### src/rtl/manchester_pkg.sv
// Shared definitions for the Manchester link (encoder and decoder).
// Contents: default oscillator/data-rate values, bit-time derivation helpers,
// a constant clog2 and the encoder FSM state encoding.
package manchester_pkg;

  localparam int unsigned DEF_OSC_FRE   = 32;
  localparam int unsigned DEF_DATA_RATE = 2;

  typedef enum logic [1:0] {
    IDLE = 2'd0,
    PRE  = 2'd1,
    DATA = 2'd2
  } mch_state_e;

  // Osc cycles per line bit.
  function automatic int unsigned bit_time(input int unsigned osc_fre,
                                           input int unsigned data_rate);
    return osc_fre / data_rate;
  endfunction

  // Osc cycles per half-bit.
  function automatic int unsigned half_time(input int unsigned osc_fre,
                                            input int unsigned data_rate);
    return bit_time(osc_fre, data_rate) / 2;
  endfunction

  // Smallest r with 2**r >= v.
  function automatic int unsigned clog2_u(input int unsigned v);
    int unsigned r;
    r = 0;
    while ((64'd1 << r) < 64'(v)) r++;
    return r;
  endfunction

endpackage

### src/rtl/manchester_enc_if.sv
// Word handshake between a producer (master) and the Manchester encoder (slave).
// Signals: tx_data  - word to send
//          tx_valid - tx_data valid
//          tx_ready - encoder can accept a word this cycle
interface manchester_enc_if #(
  parameter int unsigned DATA_W = 8
);

  logic [DATA_W-1:0] tx_data;
  logic              tx_valid;
  logic              tx_ready;

  modport master (output tx_data, output tx_valid, input tx_ready);
  modport slave  (input tx_data, input tx_valid, output tx_ready);

endinterface

### src/rtl/manchester_bit_timer.sv
// Phase counter for one line bit: counts 0..BIT_TIME-1 while run is high.
// Ports: osc, rst_n - clock and async active-low reset
//        run        - advance the phase counter
//        clr        - synchronous clear to phase 0 (wins over run)
//        mid        - phase == HALF-1 (last cycle of the first half)
//        bit_end    - phase == BIT_TIME-1 (last cycle of the bit)
module manchester_bit_timer
  import manchester_pkg::*;
#(
  parameter int unsigned BIT_TIME = 16,
  parameter int unsigned HALF     = 8
) (
  input  logic osc,
  input  logic rst_n,
  input  logic run,
  input  logic clr,
  output logic mid,
  output logic bit_end
);

  localparam int unsigned PW = clog2_u(BIT_TIME);

  logic [PW-1:0] phase;

  // Phase register; wraps to 0 after the last cycle of each bit.
  always_ff @(posedge osc or negedge rst_n) begin
    if (!rst_n) begin
      phase <= '0;
    end else if (clr) begin
      phase <= '0;
    end else if (run) begin
      phase <= bit_end ? '0 : phase + PW'(1);
    end
  end

  assign mid     = (phase == PW'(HALF - 1));
  assign bit_end = (phase == PW'(BIT_TIME - 1));

endmodule

### src/rtl/manchester_enc.sv
// Manchester transmitter: accepts words over a valid/ready handshake and sends
// an alternating preamble followed by the word MSB first (1 = low->high).
// Ports: osc, rst_n       - clock and async active-low reset
//        tx (slave)       - tx_data / tx_valid / tx_ready word handshake
//        manchester_data  - registered line output
//        tx_busy          - high while preamble or data is on the line
//        tx_done          - one-cycle pulse after a frame that is not chained
module manchester_enc
  import manchester_pkg::*;
#(
  parameter int unsigned OSC_FRE   = DEF_OSC_FRE,
  parameter int unsigned DATA_RATE = DEF_DATA_RATE,
  parameter int unsigned DATA_W    = 8,
  parameter int unsigned PRE_BITS  = 8,
  parameter bit          IDLE_LVL  = 1'b0
) (
  input  logic            osc,
  input  logic            rst_n,
  manchester_enc_if.slave tx,
  output logic            manchester_data,
  output logic            tx_busy,
  output logic            tx_done
);

  localparam int unsigned BIT_TIME = bit_time(OSC_FRE, DATA_RATE);
  localparam int unsigned HALF     = half_time(OSC_FRE, DATA_RATE);
  localparam int unsigned CNT_MAX  = (PRE_BITS > DATA_W) ? PRE_BITS : DATA_W;
  localparam int unsigned BW       = clog2_u(CNT_MAX);

  if ((BIT_TIME % 2) != 0 || BIT_TIME < 4) begin : g_bad_bit_time
    $error("manchester_enc: BIT_TIME must be even and >= 4");
  end
  if (PRE_BITS < 2 || PRE_BITS > 255) begin : g_bad_pre_bits
    $error("manchester_enc: PRE_BITS must be in 2..255");
  end

  mch_state_e        state, state_n;
  logic [BW-1:0]     bit_cnt, bit_cnt_n;
  logic [DATA_W-1:0] shreg, shreg_n;
  logic              line_n, busy_n, done_n;
  logic              mid, bit_end;
  logic              timer_run, timer_clr;
  logic              pre_last, data_last, accept;

  assign timer_run = (state != IDLE);
  assign timer_clr = (state == IDLE);

  manchester_bit_timer #(
    .BIT_TIME (BIT_TIME),
    .HALF     (HALF)
  ) u_timer (
    .osc     (osc),
    .rst_n   (rst_n),
    .run     (timer_run),
    .clr     (timer_clr),
    .mid     (mid),
    .bit_end (bit_end)
  );

  assign pre_last  = (bit_cnt == BW'(PRE_BITS - 1));
  assign data_last = (bit_cnt == BW'(DATA_W - 1));

  assign tx.tx_ready = (state == IDLE) || ((state == DATA) && bit_end && data_last);
  assign accept      = tx.tx_valid && tx.tx_ready;

  // State, counters and line register.
  always_ff @(posedge osc or negedge rst_n) begin
    if (!rst_n) begin
      state           <= IDLE;
      bit_cnt         <= '0;
      shreg           <= '0;
      manchester_data <= IDLE_LVL;
      tx_busy         <= 1'b0;
      tx_done         <= 1'b0;
    end else begin
      state           <= state_n;
      bit_cnt         <= bit_cnt_n;
      shreg           <= shreg_n;
      manchester_data <= line_n;
      tx_busy         <= busy_n;
      tx_done         <= done_n;
    end
  end

  // Next state. The line register looks one cycle ahead: at mid it takes the
  // bit value, at bit_end the complement of the following bit (or idle level).
  // Preamble bit n is ~n[0], so 1,0,1,0,... starting with 1.
  always_comb begin
    state_n   = state;
    bit_cnt_n = bit_cnt;
    shreg_n   = shreg;
    line_n    = manchester_data;
    busy_n    = tx_busy;
    done_n    = 1'b0;
    case (state)
      IDLE: begin
        if (accept) begin
          state_n   = PRE;
          bit_cnt_n = '0;
          shreg_n   = tx.tx_data;
          line_n    = 1'b0;
          busy_n    = 1'b1;
        end
      end
      PRE: begin
        if (mid) begin
          line_n = ~bit_cnt[0];
        end else if (bit_end) begin
          if (pre_last) begin
            state_n   = DATA;
            bit_cnt_n = '0;
            line_n    = ~shreg[DATA_W-1];
          end else begin
            bit_cnt_n = bit_cnt + BW'(1);
            line_n    = ~bit_cnt[0];
          end
        end
      end
      DATA: begin
        if (mid) begin
          line_n = shreg[DATA_W-1];
        end else if (bit_end) begin
          if (!data_last) begin
            bit_cnt_n = bit_cnt + BW'(1);
            shreg_n   = shreg << 1;
            line_n    = ~shreg_n[DATA_W-1];
          end else if (accept) begin
            bit_cnt_n = '0;
            shreg_n   = tx.tx_data;
            line_n    = ~tx.tx_data[DATA_W-1];
          end else begin
            state_n   = IDLE;
            bit_cnt_n = '0;
            line_n    = IDLE_LVL;
            busy_n    = 1'b0;
            done_n    = 1'b1;
          end
        end
      end
      default: begin
        state_n   = IDLE;
        bit_cnt_n = '0;
        line_n    = IDLE_LVL;
        busy_n    = 1'b0;
      end
    endcase
  end

endmodule
### src/flat_wrapper.sv
// flat-port wrapper written by rule: the top's interface ports become plain ports
module manchester_enc_flat import manchester_pkg::*;
#(
  parameter int unsigned OSC_FRE   = DEF_OSC_FRE,
  parameter int unsigned DATA_RATE = DEF_DATA_RATE,
  parameter int unsigned DATA_W    = 8,
  parameter int unsigned PRE_BITS  = 8,
  parameter bit          IDLE_LVL  = 1'b0
)
  (osc, rst_n, manchester_data, tx_busy, tx_done, tx_tx_data, tx_tx_valid, tx_tx_ready);
  manchester_enc_if #(.DATA_W(DATA_W)) tx_i ();
  input  logic osc;
  input  logic rst_n;
  output logic manchester_data;
  output logic tx_busy;
  output logic tx_done;
  input wire logic [$bits(tx_i.tx_data)-1:0] tx_tx_data;
  input wire logic [$bits(tx_i.tx_valid)-1:0] tx_tx_valid;
  output wire logic [$bits(tx_i.tx_ready)-1:0] tx_tx_ready;
  assign tx_i.tx_data = tx_tx_data;
  assign tx_i.tx_valid = tx_tx_valid;
  assign tx_tx_ready = tx_i.tx_ready;
  manchester_enc #(.OSC_FRE(OSC_FRE), .DATA_RATE(DATA_RATE), .DATA_W(DATA_W), .PRE_BITS(PRE_BITS), .IDLE_LVL(IDLE_LVL)) u_core (.osc(osc), .rst_n(rst_n), .tx(tx_i), .manchester_data(manchester_data), .tx_busy(tx_busy), .tx_done(tx_done));
endmodule
### config.mk
export PLATFORM = ihp-sg13g2
export DESIGN_NAME = manchester_enc_flat
export DESIGN_NICKNAME = d
export VERILOG_FILES = /design/src/rtl/manchester_pkg.sv /design/src/rtl/manchester_enc_if.sv /design/src/rtl/manchester_bit_timer.sv /design/src/rtl/manchester_enc.sv /design/src/flat_wrapper.sv
export SDC_FILE = /design/constraint.sdc
export NUM_CORES = 1
export LEC_CHECK = 0
export ABC_CLOCK_PERIOD_IN_PS = 1000
export BUFFER_PORTS_ARGS = -buffer_cell sg13g2_buf_1
export CORE_MARGIN = 17
export CORE_UTILIZATION = 29
export CTS_CLUSTER_DIAMETER = 40
export DETAILED_ROUTE_END_ITERATION = 10
export PLACE_DENSITY = 0.45
export SETUP_SLACK_MARGIN = 0.05
export SYNTH_ARGS = -nofsm -noshare
export SYNTH_HDL_FRONTEND = slang
export SYNTH_SLANG_ARGS = --single-unit
### constraint.sdc
create_clock -name osc -period 1 [get_ports osc]
set_input_delay 0.05 -clock osc [delete_from_list [all_inputs] [get_ports osc]]
set_output_delay 0.05 -clock osc [all_outputs]
set_load 0.02 [all_outputs]
# Word level (Yosys, flattened, before mapping)
# Index checks and enable logic that the tools add are counted.
# word_totals
regBits	20
in_bits	11
output_inout_bits	4
# op_classes
add_sub_neg	2
eq_ne	17
n_mux	42
n_bitwise	5
n_reduce_logical	14
# ops
operator	count
two-way mux 8 bit	4
two-way mux 1 bit	18
two-way mux 2 bit	8
one-hot mux 8 bit (2 select lines)	1
two-way mux 3 bit	4
two-way mux 4 bit	3
inequality test 2 x 1 -> 1 bit (second input constant)	5
inequality test 2 bit (second input constant)	5
AND reduction 3 bit	3
AND reduction 8 bit	1
inequality test 3 x 1 -> 1 bit (second input constant)	2
one-hot mux 1 bit (3 select lines)	2
one-hot mux 2 bit (3 select lines)	1
one-hot mux 3 bit (2 select lines)	1
AND reduction 6 bit	1
nonzero test 2 bit	3
NOT 1 bit	5
adder 4 x 1 -> 4 bit (second input constant)	1
== test 4 x 3 -> 1 bit (second input constant)	1
== test 4 bit (second input constant)	1
adder 3 x 1 -> 3 bit (second input constant)	1
== test 3 bit (second input constant)	1
logical AND 1 bit	3
== test 2 x 1 -> 1 bit (second input constant)	1
other kinds (4)	4

# Longest topological paths before layout
# Gate-level depths: netlist (run 1).
# depth
ltp_word	10
mapped_depth	7
ltp_nobuf	5

# Modules after synthesis
# A second synthesis (run 1) with hierarchy kept.
# hier_totals
cells_unflattened	124
area_unflattened_um2	2039.3
# by_module_without_submodules
module	n_inst	cells_each	area_each_um2
manchester_enc	1	105	1700.1
manchester_bit_timer	1	19	339.3

# Least setup slack after synthesis (run 1)
# OpenSTA, ideal clock, no wires.
# synth_timing
path_type	register to register
startpoint	register u_core.u_timer.phase[0]
endpoint	register u_core.shreg[2]
setup_time_ns	0.121
t_arrival_ns	0.970
required_ns	0.879
setup_slack_ns	-0.092
path_stages_with_launch	8
path_buffers	2
synth_period_minus_slack_ns	1.092
cell_sequence	dfrbpq_1 > and4_1 > buf_8 > nand4_1 > buf_4 > a21oi_2 > a22oi_1 > a21oi_2
# synth_via
elab_chain_cells	10
# synth_lines
item	line_no	rtl
start, declared	manchester_bit_timer.sv:23	logic [PW-1:0] phase;
start signal, assigned	manchester_bit_timer.sv:32	phase <= bit_end ? '0 : phase + PW'(1);
== test 4 bit	manchester_bit_timer.sv:37	assign bit_end = (phase == PW'(BIT_TIME - 1));
logical AND 1 bit (2 in a row)	manchester_enc.sv:63	assign tx.tx_ready = (state == IDLE) || ((state == DATA) && bit_end && data_last);
logical OR 1 bit	manchester_enc.sv:63	
logical AND 1 bit	manchester_enc.sv:64	assign accept = tx.tx_valid && tx.tx_ready;
two-way mux 8 bit (4 in a row)	-	
one-hot mux 8 bit (2 select lines)	-	
end signal, assigned	manchester_enc.sv:78	shreg <= shreg_n;
end, declared	manchester_enc.sv:39	logic [DATA_W-1:0] shreg, shreg_n;
# Parallel ways exist; a longest one is shown, timed or not. The select of a mux whose other input is x is not followed.
# A chain may end at the register's enable or synchronous reset.

# Worst setup path after layout (run 1)
# layout_timing
startpoint	register u_core.u_timer.phase[2]
endpoint	register u_core.shreg[2]
# The elaborated chain is that of the path after synthesis.

==> qor.yml, run 1 <==
first_iter_violations: 55
tightest_slew_ns: 0.2354
gp_congestion: 0.4603
syn-num-nets: 126
die_h_um: 115.2
cp.buffers_inverters: 1
viasPerCell: 5.919
cp_data_arrival_time_ns: 1.15
yosysTopAreaCell: "dfrbpq_1"
yosys-top-cells-count: "dfrbpq_1 (20), a21oi_1 (12), nand2_1 (11), nor2_1 (11), o21ai_1 (11)"
status: "finished with violations"
yosys.area_share.simple_pct: 20.50
metal3_length_mm: 1.604
synthTopCellsByArea: "dfrbpq_1 (51%), a21oi_1 (5.7%), o21ai_1 (5.2%)"
leakagePower_nw: 243.4
synth_top_area_share_pct: 51.24
worstPathCellList: "and4_1 > nand4_1 > buf_1 > a21oi_2 > a22oi_1 > a21oi_2"
insertion_delay_ns: 0.19
grt_pass1_vias: 952
postLayoutSetupSlackWorst_ns: -0.08835
dr_wl_metal4_um: 50
drcViolationCount: 0
total_power_mw: 2.333
fmax_ghz: 0.9188
maxCapViolations: 0
critical_path_class: "reg -> reg"
vias: 953
cts_root_buf: "buf_4"
synth-compound-area-share_pct: 18.30
ys_ff_latch: 20
postRouteAntennaNets: 0
hold_path_class: "in -> reg"
grt_max_degree: 9
fin_nets: 171
drv_fanout: 0
timing.final.crit_share_pct: 108.8
muxShareOfSynthArea_pct: 0.9489
gr-usage-metal2_pct: 9.187
switching_share_pct: 21.92
grt_pass1_wl_mm: 5.695
busiest_layer: "Metal2"
wire_per_inst_um: 22.22
worstSetupEndpointType: "flip-flop"
metal3_usage_pct: 6.445
portBuffers: 14
routed_wl_mm: 3.578
dr.pass1.iters: 4
htreeDepth: 2
die_width_um: 115.2
start_util_pct: 31.37
gr-usage-all-layers_pct: 3.824
die-area_um2: 13270
antenna_found_initial: 0
fin_skew_ns: 0.009657
path_delay_family: "compound AO/OA/AOI/OAI gates"
area_growth_syn_to_layout_pct: 21.73
ios: 15
post-place-ws_ns: -0.01647
core_area_um2: 6096
grt-ovfl-total: 0
finalSetupViolations: 11
dp.final_hpwl_mm: 2.650
synth_comb_area_leader: "simple AND/OR/NAND/NOR gates"
synthCells: 115
yosysMostFrequentCell: "dfrbpq_1"
hold_ws_ns: 0.02373
max-vdd-ir-drop_mv: 7.176
tap_cells: 0
power_frac_seq_pct: 64.3
cts_hold_buf: 0
avgSynthCellArea_um2: 16.63
failed_checks: "setup timing"
critPathRequiredTime_ns: 1.07
rows: 20
ys.flop_type: "dfrbpq_1"
hold_viol_final: 0
synthDistinctLibCells: 25
cts.sinks: 20
clkPwrFrac_pct: 17.2
ys_seq_area_share_pct: 51.24
final_layout_size_suffix_gt1_share_pct: 19.25
yosys_warnings: 1
min_period_ns: 1.088
cpPeakStageDelay_ns: 0.19
cts.clk_slew.worst_paths_ns: 0.04
numCtsBuffers: 5
crit_path_frequent_cell: "a21oi_2"
worst_setup_path_start_kind: "flip-flop"
metal4_usage_pct: 0
maxSlewHeadroom_pct: 90.61
dp_cells: 147
fin_setup_tns_ns: -0.5427
clk_path_buf_depth: 2
synth_area_um2: 1912
rsz0062_at_grt: "yes"
fin_cells: 161
slew_violations: 0
p_per_area_nw_per_um2: 1002
cts_tree: "done"
power_switching_uw: 511.4
diodes: 0
slowest_stage: "dfrbpq_2"
fill_cells: 406
worst-path-max-fanout: 6
yosys.area_share.xor_xnor_pct: 3.795
p_int_mw: 1.822
wl_metal2_mm: 1.923
comb_power_share_pct: 18.5
==> metrics by stage <==
step | area (um^2) | util (%)
finish | 2328 | 38.18
global route | 2328 | 38.18
CTS | 2292 | 37.59
detailed placement | 2132 | 34.97
global placement | 2132 | 34.97
floorplan | 1936 | -
==> cells in the final DEF, fill, tap and decap left out <==
| master | netlist | final |
|---|---|---|
| nor2_1 | 11 | 10 |
| and2_1 | 1 | 1 |
| nor2_2 | 0 | 1 |
| and4_1 | 1 | 1 |
| nand2b_1 | 2 | 2 |
| buf_8 | 1 | 2 |
| buf_4 | 2 | 5 |
| mux2_1 | 1 | 1 |
| nor2b_1 | 6 | 5 |
| dfrbpq_1 | 20 | 16 |
| xor2_1 | 3 | 3 |
| a22oi_1 | 5 | 5 |
| buf_1 | 1 | 38 |
| nor3_1 | 1 | 1 |
| nand2_2 | 0 | 1 |
| buf_2 | 2 | 7 |
| inv_1 | 4 | 4 |
| nand3_1 | 6 | 6 |
| nand2_1 | 11 | 10 |
| o21ai_1 | 11 | 11 |
| xnor2_1 | 2 | 2 |
| a21oi_2 | 6 | 9 |
| nor3_2 | 1 | 1 |
| dfrbpq_2 | 0 | 4 |
| a21oi_1 | 12 | 9 |
| nand4_1 | 3 | 3 |
| nor4_1 | 1 | 1 |
| and3_1 | 1 | 1 |
| nor2b_2 | 0 | 1 |
==> routing by layer <==
metal	part of all wire [%]	vias to the layer above
Metal3	45	13
Metal4	1.4	0
Metal2	54	433
Metal5	0	-
Metal1	-	507
==> cell type report <==
| class | instances | area (um^2) | area share [%] |
|---|---|---|---|
| clock buffers | 8 | 94.35 | 4.053 |
| inverters | 4 | 21.77 | 0.9353 |
| flip-flops and latches | 20 | 987.0 | 42.40 |
| multi-input cells | 85 | 860.0 | 36.94 |
| repair buffers | 44 | 364.7 | 15.67 |
==> power groups by stage <==
stage               Clock, mW  Sequential [mW]  Combinational, mW
floorplan                   0             1.53              0.233
global placement            0             1.50              0.399
detailed placement          0             1.50              0.403
CTS                     0.410             1.49              0.416
global route            0.442             1.52              0.491
finish                  0.401             1.50              0.432
==> sequential cells by signal (all words and copies together) (netlist names) <==
| register | count |
|---|---|
| u_core.tx_done | 1 |
| u_core.manchester_data | 1 |
| u_core.tx_busy | 1 |
| u_core.state | 2 |
| u_core.shreg | 8 |
| u_core.u_timer.phase | 4 |
| u_core.bit_cnt | 3 |
==> worst register-to-register path: stages (launching register included) <==
cell and delay (ns):
dfrbpq_2 0.19, and4_1 0.18, nand4_1 0.13, buf_1 0.11, a21oi_2 0.15, a22oi_1 0.13
a21oi_2 0.08
==> timing repair <==
item	4_1_cts	5_1_grt
gates resized for setup	11	2
setup endpoints to repair	12	17
pin swaps	6	8
setup buffers	3	5
==> logic make-up after synthesis <==
kind of cell	Yosys count
AND/OR/NAND/NOR	45
XOR/XNOR	5
buffers and inverters	10
flip-flops	20
AO/OA/AOI/OAI	34
multiplexers	1
==> worst paths after layout <==
check | startpoint | depth (start not counted) | to | slack (ns)
setup / recovery | u_core.u_timer.phase[2]$_DFF_PN0_ | 6 | u_core.shreg[2]$_DFFE_PN0P_ | -0.09
hold / removal | tx_tx_data[0] | 3 | u_core.shreg[0]$_DFFE_PN0P_ | 0.02
setup reg to reg | u_core.u_timer.phase[2]$_DFF_PN0_ | 6 | u_core.shreg[2]$_DFFE_PN0P_ | -0.09
hold reg to reg | u_core.manchester_data$_DFFE_PN0P_ | 2 | u_core.manchester_data$_DFFE_PN0P_ | 0.29
max in group asynchronous | rst_n | 2 | u_core.tx_busy$_DFFE_PN0P_ | 0.63
min in group asynchronous | rst_n | 1 | u_core.shreg[4]$_DFFE_PN0P_ | 0.15
No activity file was read; power rests on OpenSTA's default activity.
==> run 2, diff against run 1 <==
==> constraint.sdc (replaced) <==
create_clock -name osc -period 1 [get_ports osc]
set_input_delay 0.2 -clock osc [delete_from_list [all_inputs] [get_ports osc]]
set_output_delay 0.2 -clock osc [all_outputs]
set_load 0.02 [all_outputs]
==> qor.yml, run 2 (synthesis gave the netlist of run 1 again) <==
status: "finished with violations"
failed_checks: "setup timing"
dp.final_hpwl_mm: 2.683  # +1.2%
ios: 15  # unchanged
worstSetupEndpointType: "output pin"
die_h_um: 115.2  # unchanged
htreeDepth: 2  # unchanged
numCtsBuffers: 5  # unchanged
slew_violations: 0  # unchanged
p_per_area_nw_per_um2: 942.6  # -6.0%
drv_fanout: 0  # unchanged
register_area_um2: 987.0  # unchanged
hp-start: "tx_tx_data[0]"
worstPathCellList: "and4_1 > nand4_1 > buf_4 > a21oi_2 > buf_8"
drcViolationCount: 0  # unchanged
viasPerCell: 5.759  # -2.7%
postRouteAntennaNets: 0  # unchanged
critPathRequiredTime_ns: 0.80  # -0.27 ns
fin_skew_ns: 0.006899  # -0.002759 ns
hold_viol_final: 0  # unchanged
top_register: "u_core.shreg"
area_growth_syn_to_layout_pct: 29.51
rsz0062_at_grt: "yes"
tap_cells: 0  # unchanged
cpPeakStageDelay_ns: 0.18  # about the same
fin_nets: 172  # +0.58%
wire_per_inst_um: 21.90  # -1.5%
worst_setup_path_start_kind: "flip-flop"
cp_data_arrival_time_ns: 0.93  # -0.22 ns
first_iter_violations: 27  # -51%
critPathLaunch: "u_core.u_timer.phase[3]$_DFF_PN0_"
leakagePower_nw: 237.3  # -2.5%
gp_congestion: 0.4572  # -0.67%
fmax_ghz: 0.8855  # -3.6%
power_switching_uw: 506.9  # -0.88%
die_width_um: 115.2  # unchanged
rows: 20  # unchanged
diodes: 0  # unchanged
postLayoutSetupSlackWorst_ns: -0.1293  # -0.04093 ns
finalSetupViolations: 10  # -1
cts.sinks: 20  # unchanged
grt_pass1_wl_mm: 5.760  # +1.1%
tightest_slew_ns: 0.1982  # -0.03724 ns
largest_reg_flops: 8  # unchanged
cts_hold_buf: 0  # unchanged
grt_max_degree: 9  # unchanged
cp.buffers_inverters: 2  # +1
total_power_mw: 2.335  # about the same
worst-path-max-fanout: 2  # -4
final_util_pct: 40.63  # +2.4 points
insertion_delay_ns: 0.19  # about the same
comb_power_share_pct: 19.1  # +0.6 points
hold_path_class: "in -> reg"
path_delay_family: "simple AND/OR/NAND/NOR gates"
fill_cells: 397  # -2.2%
slowest_stage: "dfrbpq_2"
critical_path_class: "reg -> out"
start_util_pct: 31.37  # unchanged
timing.final.crit_share_pct: 112.9  # +4.1 points
switching_share_pct: 21.71  # -0.21 points
final_cell_mix: "buf_1 (34), dfrbpq_1 (16), nor2_1 (11), o21ai_1 (11)"
core_area_um2: 6096  # unchanged
cts_tree: "done"
p_int_mw: 1.827  # +0.32%
min_period_ns: 1.129  # +0.04093 ns
routed_wl_mm: 3.548  # -0.84%
cts_root_buf: "buf_4"
cts.clk_slew.worst_paths_ns: 0.04  # about the same
reg_top3: "u_core.shreg x8, u_core.u_timer.phase x4, u_core.bit_cnt x3"
grt_pass1_vias: 985  # +3.5%
grt-ovfl-total: 0  # unchanged
maxCapViolations: 0  # unchanged
clk_path_buf_depth: 2  # unchanged
dr.pass1.iters: 4  # unchanged
final_layout_size_suffix_gt1_share_pct: 22.22  # +3.0 points
final_common_cell: "buf_1"
max-vdd-ir-drop_mv: 6.113  # -15%
antenna_found_initial: 0  # unchanged
multi_input_area_um2: 865.5  # +0.63%
maxSlewHeadroom_pct: 92.10  # +1.5 points
clkPwrFrac_pct: 17.4  # +0.2 points
rr_startpoint: "u_core.u_timer.phase[3]$_DFF_PN0_"
portBuffers: 14  # unchanged
vias: 933  # -2.1%
gr-usage-all-layers_pct: 3.839  # +0.015 points
power_frac_seq_pct: 63.6  # -0.7 points
die-area_um2: 13270  # unchanged
run 2: worst register-to-register path, stage by stage, from the launching register on:
cell	delay [ns]
dfrbpq_2	0.18
and4_1	0.17
buf_1	0.10
buf_8	0.08
nor2_1	0.04
nor3_2	0.14
buf_2	0.12
buf_8	0.08
nand2_2	0.04
o21ai_1	0.04
run 2: layer usage:
layer	global-route usage [%]	vias to the layer above	wire (um)
Metal2	8.694	421	1886
Metal4	0	0	2
Metal3	6.864	2	1659
Metal5	0	-	0
Metal1	-	510	-
run 2: final cells by class:
class,instances,area share [%]
Inverter,4,0.8791
Clock buffer,8,3.810
Timing Repair Buffer,45,20.51
Sequential cell,20,39.85
Multi-Input combinational cell,85,34.95
run 2: through the flow:
stage               setup slack (ns)  hold WS, ns  cell area (um^2)    TNS, ns  instances
finish                       -0.1293       0.1822              2477    -0.8762        162
global route                 -0.2074       0.1754              2477     -1.873        162
CTS                          -0.1313       0.1764              2326    -0.7099        157
detailed placement          -0.02119       0.2783              2201   -0.06122        148
global placement           -0.007067       0.2824              2201  -0.008853        148
floorplan                   -0.01291       0.2601              1936   -0.06376        115
run 2: what timing repair did:
action,CTS,global route
setup endpoints to repair,10,16
gates resized for setup,4,12
pin swaps,7,9
setup buffers,1,5
run 2: power groups by stage:
stage | combinational (mW) | sequential, mW | clock [mW]
after floorplan | 0.233 | 1.53 | 0
after global placement | 0.416 | 1.50 | 0
after detailed placement | 0.421 | 1.50 | 0
after CTS | 0.432 | 1.49 | 0.423
after global routing | 0.506 | 1.51 | 0.450
final | 0.445 | 1.48 | 0.406
run 2: final timing paths:
kind / end / slack, ns / cells after the start
worst max-delay path: tx_tx_ready / -0.13 / 5
min in group asynchronous: u_core.shreg[5]$_DFFE_PN0P_ / 0.34 / 1
max in group asynchronous: u_core.u_timer.phase[3]$_DFF_PN0_ / 0.54 / 2
worst max register to register: u_core.shreg[7]$_DFFE_PN0P_ / -0.11 / 9
worst min register to register: u_core.manchester_data$_DFFE_PN0P_ / 0.31 / 2
worst min-delay path: u_core.shreg[0]$_DFFE_PN0P_ / 0.18 / 3
==> run 3, diff against run 2 <==
==> constraint.sdc (replaced) <==
create_clock -name osc -period 1 [get_ports osc]
set_input_delay 0.1 -clock osc [delete_from_list [all_inputs] [get_ports osc]]
set_output_delay 0.1 -clock osc [all_outputs]
set_load 0.02 [all_outputs]
==> qor.yml, run 3 (synthesis gave the netlist of run 1 again) <==
multi_input_area_um2: 860.0  # -0.63%
worstSetupEndpointType: "flip-flop"
postRouteAntennaNets: 0  # unchanged
wire_per_inst_um: 21.25  # -3.0%
rows: 20  # unchanged
area_growth_syn_to_layout_pct: 24.19
failed_checks: "setup timing"
vias: 934  # +0.11%
tap_cells: 0  # unchanged
grt_max_degree: 9  # unchanged
worst_setup_path_start_kind: "flip-flop"
dr.pass1.iters: 4  # unchanged
critPathRequiredTime_ns: 1.06  # +0.26 ns
fin_area_um2: 2375  # -4.1%
crit_path_frequent_cell: "buf_1"
cts_root_buf: "buf_4"
total_power_mw: 2.328  # -0.30%
path_delay_family: "simple AND/OR/NAND/NOR gates"
fin_skew_ns: 0.002094  # -0.004804 ns
die_width_um: 115.2  # unchanged
switching_share_pct: 21.35  # -0.36 points
fin_nets: 172  # unchanged
critical_path_class: "reg -> reg"
worst-path-max-fanout: 6  # +4
min_to: "u_core.shreg[0]$_DFFE_PN0P_"
dpl-instance-area_um2: 2152  # -2.2%
p_int_mw: 1.830  # +0.16%
rsz0062_at_grt: "yes"
grt_pass1_wl_mm: 5.760  # unchanged
hold_viol_final: 0  # unchanged
maxSlewHeadroom_pct: 91.13  # -0.96 points
rr_startpoint: "u_core.u_timer.phase[2]$_DFF_PN0_"
insertion_delay_ns: 0.19  # about the same
gr-usage-all-layers_pct: 3.899  # +0.060 points
dp.final_hpwl_mm: 2.632  # -1.9%
r2r_cells: 7  # -2
htreeDepth: 2  # unchanged
drcViolationCount: 0  # unchanged
reg_top3: "u_core.shreg x8, u_core.u_timer.phase x4, u_core.bit_cnt x3"
first_iter_violations: 39  # +44%
clk_path_buf_depth: 2  # unchanged
r2r_slack_ns: -0.06  # +0.05 ns
max-vdd-ir-drop_mv: 5.201  # -15%
tightest_slew_ns: 0.2223  # +0.02412 ns
largest_reg_flops: 8  # unchanged
numCtsBuffers: 5  # unchanged
top_register: "u_core.shreg"
routed_wl_mm: 3.442  # -3.0%
ios: 15  # unchanged
status: "finished with violations"
final_cell_mix: "buf_1 (39), dfrbpq_1 (13), nor2_1 (11), a21oi_1 (11), o21ai_1 (11)"
worstPathCellList: "and4_1 > nand4_1 > buf_1 > a21oi_2 > buf_1 > nand2_2 > o21ai_1"
maxCapViolations: 0  # unchanged
timing.final.crit_share_pct: 105.7  # -7.2 points
grt_pass1_vias: 1032  # +4.8%
final_layout_size_suffix_gt1_share_pct: 20.37  # -1.9 points
holdPathStages: 3  # unchanged
diodes: 0  # unchanged
finalSetupViolations: 8  # -2
core_area_um2: 6096  # unchanged
power_switching_uw: 496.9  # -2.0%
p_per_area_nw_per_um2: 980.0  # +4.0%
min_period_ns: 1.057  # -0.07227 ns
die_h_um: 115.2  # unchanged
fill_cells: 398  # +0.25%
register_area_um2: 992.5  # +0.55%
slew_violations: 0  # unchanged
cts_hold_buf: 0  # unchanged
cpPeakStageDelay_ns: 0.19  # about the same
antenna_found_initial: 0  # unchanged
cts_tree: "done"
start_util_pct: 31.37  # unchanged
slowest_stage: "dfrbpq_2"
drv_fanout: 0  # unchanged
hold_path_class: "in -> reg"
fmax_ghz: 0.9461  # +6.8%
viasPerCell: 5.765  # +0.11%
cts.clk_slew.worst_paths_ns: 0.04  # about the same
comb_power_share_pct: 18.8  # -0.3 points
final_util_pct: 38.96  # -1.7 points
postLayoutSetupSlackWorst_ns: -0.05701  # +0.07227 ns
hp-start: "tx_tx_data[0]"
cts.sinks: 20  # unchanged
leakagePower_nw: 242.0  # +2.0%
portBuffers: 14  # unchanged
cp.buffers_inverters: 2  # unchanged
clkPwrFrac_pct: 17.0  # -0.4 points
die-area_um2: 13270  # unchanged
final_common_cell: "buf_1"
gp_congestion: 0.4625  # +1.2%
cp_data_arrival_time_ns: 1.12  # +0.19 ns
grt-ovfl-total: 0  # unchanged
reg2reg_to: "u_core.shreg[0]$_DFFE_PN0P_"
power_frac_seq_pct: 64.3  # +0.7 points
[run 3: cell count changes in the layout (fill, tap and decap cells not counted)]
cell and delta:
buf_8 -6, buf_1 +5, dfrbpq_1 -3, dfrbpq_2 +3
buf_2 +2, a21oi_1 +1, a21oi_2 -1, buf_4 -1
[run 3: area by class of cell]
type | instances | share of cell area, %
Multi-Input combinational cell | 85 | 36.21
Clock buffer | 8 | 3.972
Sequential cell | 20 | 41.79
Timing Repair Buffer | 45 | 17.11
Inverter | 4 | 0.9167
[run 3: worst max path at each step]
stage	from	endpoint	slack, ns	depth (start not counted)
2_1_floorplan	u_core.u_timer.phase[2]$_DFF_PN0_	u_core.shreg[2]$_DFFE_PN0P_	-0.01	7
3_3_place_gp	u_core.u_timer.phase[3]$_DFF_PN0_	u_core.shreg[6]$_DFFE_PN0P_	0.01	5
3_5_place_dp	u_core.u_timer.phase[2]$_DFF_PN0_	u_core.shreg[3]$_DFFE_PN0P_	-0.002	5
4_1_cts	u_core.u_timer.phase[0]$_DFF_PN0_	u_core.shreg[6]$_DFFE_PN0P_	-0.05	6
5_1_grt	u_core.u_timer.phase[2]$_DFF_PN0_	u_core.shreg[3]$_DFFE_PN0P_	-0.15	6
6_report	u_core.u_timer.phase[2]$_DFF_PN0_	u_core.shreg[0]$_DFFE_PN0P_	-0.06	7
[run 3: power by group through the flow]
stage	Combinational, mW	Sequential, mW	Clock, mW
3_3_place_gp	0.400	1.50	0
3_5_place_dp	0.407	1.51	0
2_1_floorplan	0.233	1.53	0
4_1_cts	0.420	1.49	0.406
5_1_grt	0.504	1.52	0.438
6_report	0.437	1.50	0.395
[run 3: metrics by stage]
stage          instances  setup WS (ns)  hold slack (ns)  setup TNS (ns)
6_report             162       -0.05701          0.08641         -0.2646
5_1_grt              162        -0.1479          0.07369          -1.232
4_1_cts              158       -0.05484          0.07836         -0.3278
3_5_place_dp         147      -0.001998           0.2748       -0.004252
3_3_place_gp         147        0.01346           0.2651               0
2_1_floorplan        115       -0.01291           0.1601        -0.06339
[run 3: repair_timing]
action / 4_1_cts / 5_1_grt
setup endpoints to repair: 11 / 16
gates resized for setup: 5 / 7
pin swaps: 6 / 6
cloned: 0 / 0
setup buffers: 3 / 4
[run 3: worst register-to-register path: cells and delay by family (launching register included)]
family	cells	stage delay [ns]
simple gates	3	0.34
flops	1	0.19
buf+inv	2	0.23
compound gates	2	0.18
[run 3: routing by layer]
metal   wire length (um)  vias up  track usage, %  part of all wire (%)
Metal5                 0        -               0                     0
Metal1                 -      512               -                     -
Metal4                29        0               0                  0.84
Metal2              1760      418           8.659                    51
Metal3              1652        4           7.100                    48
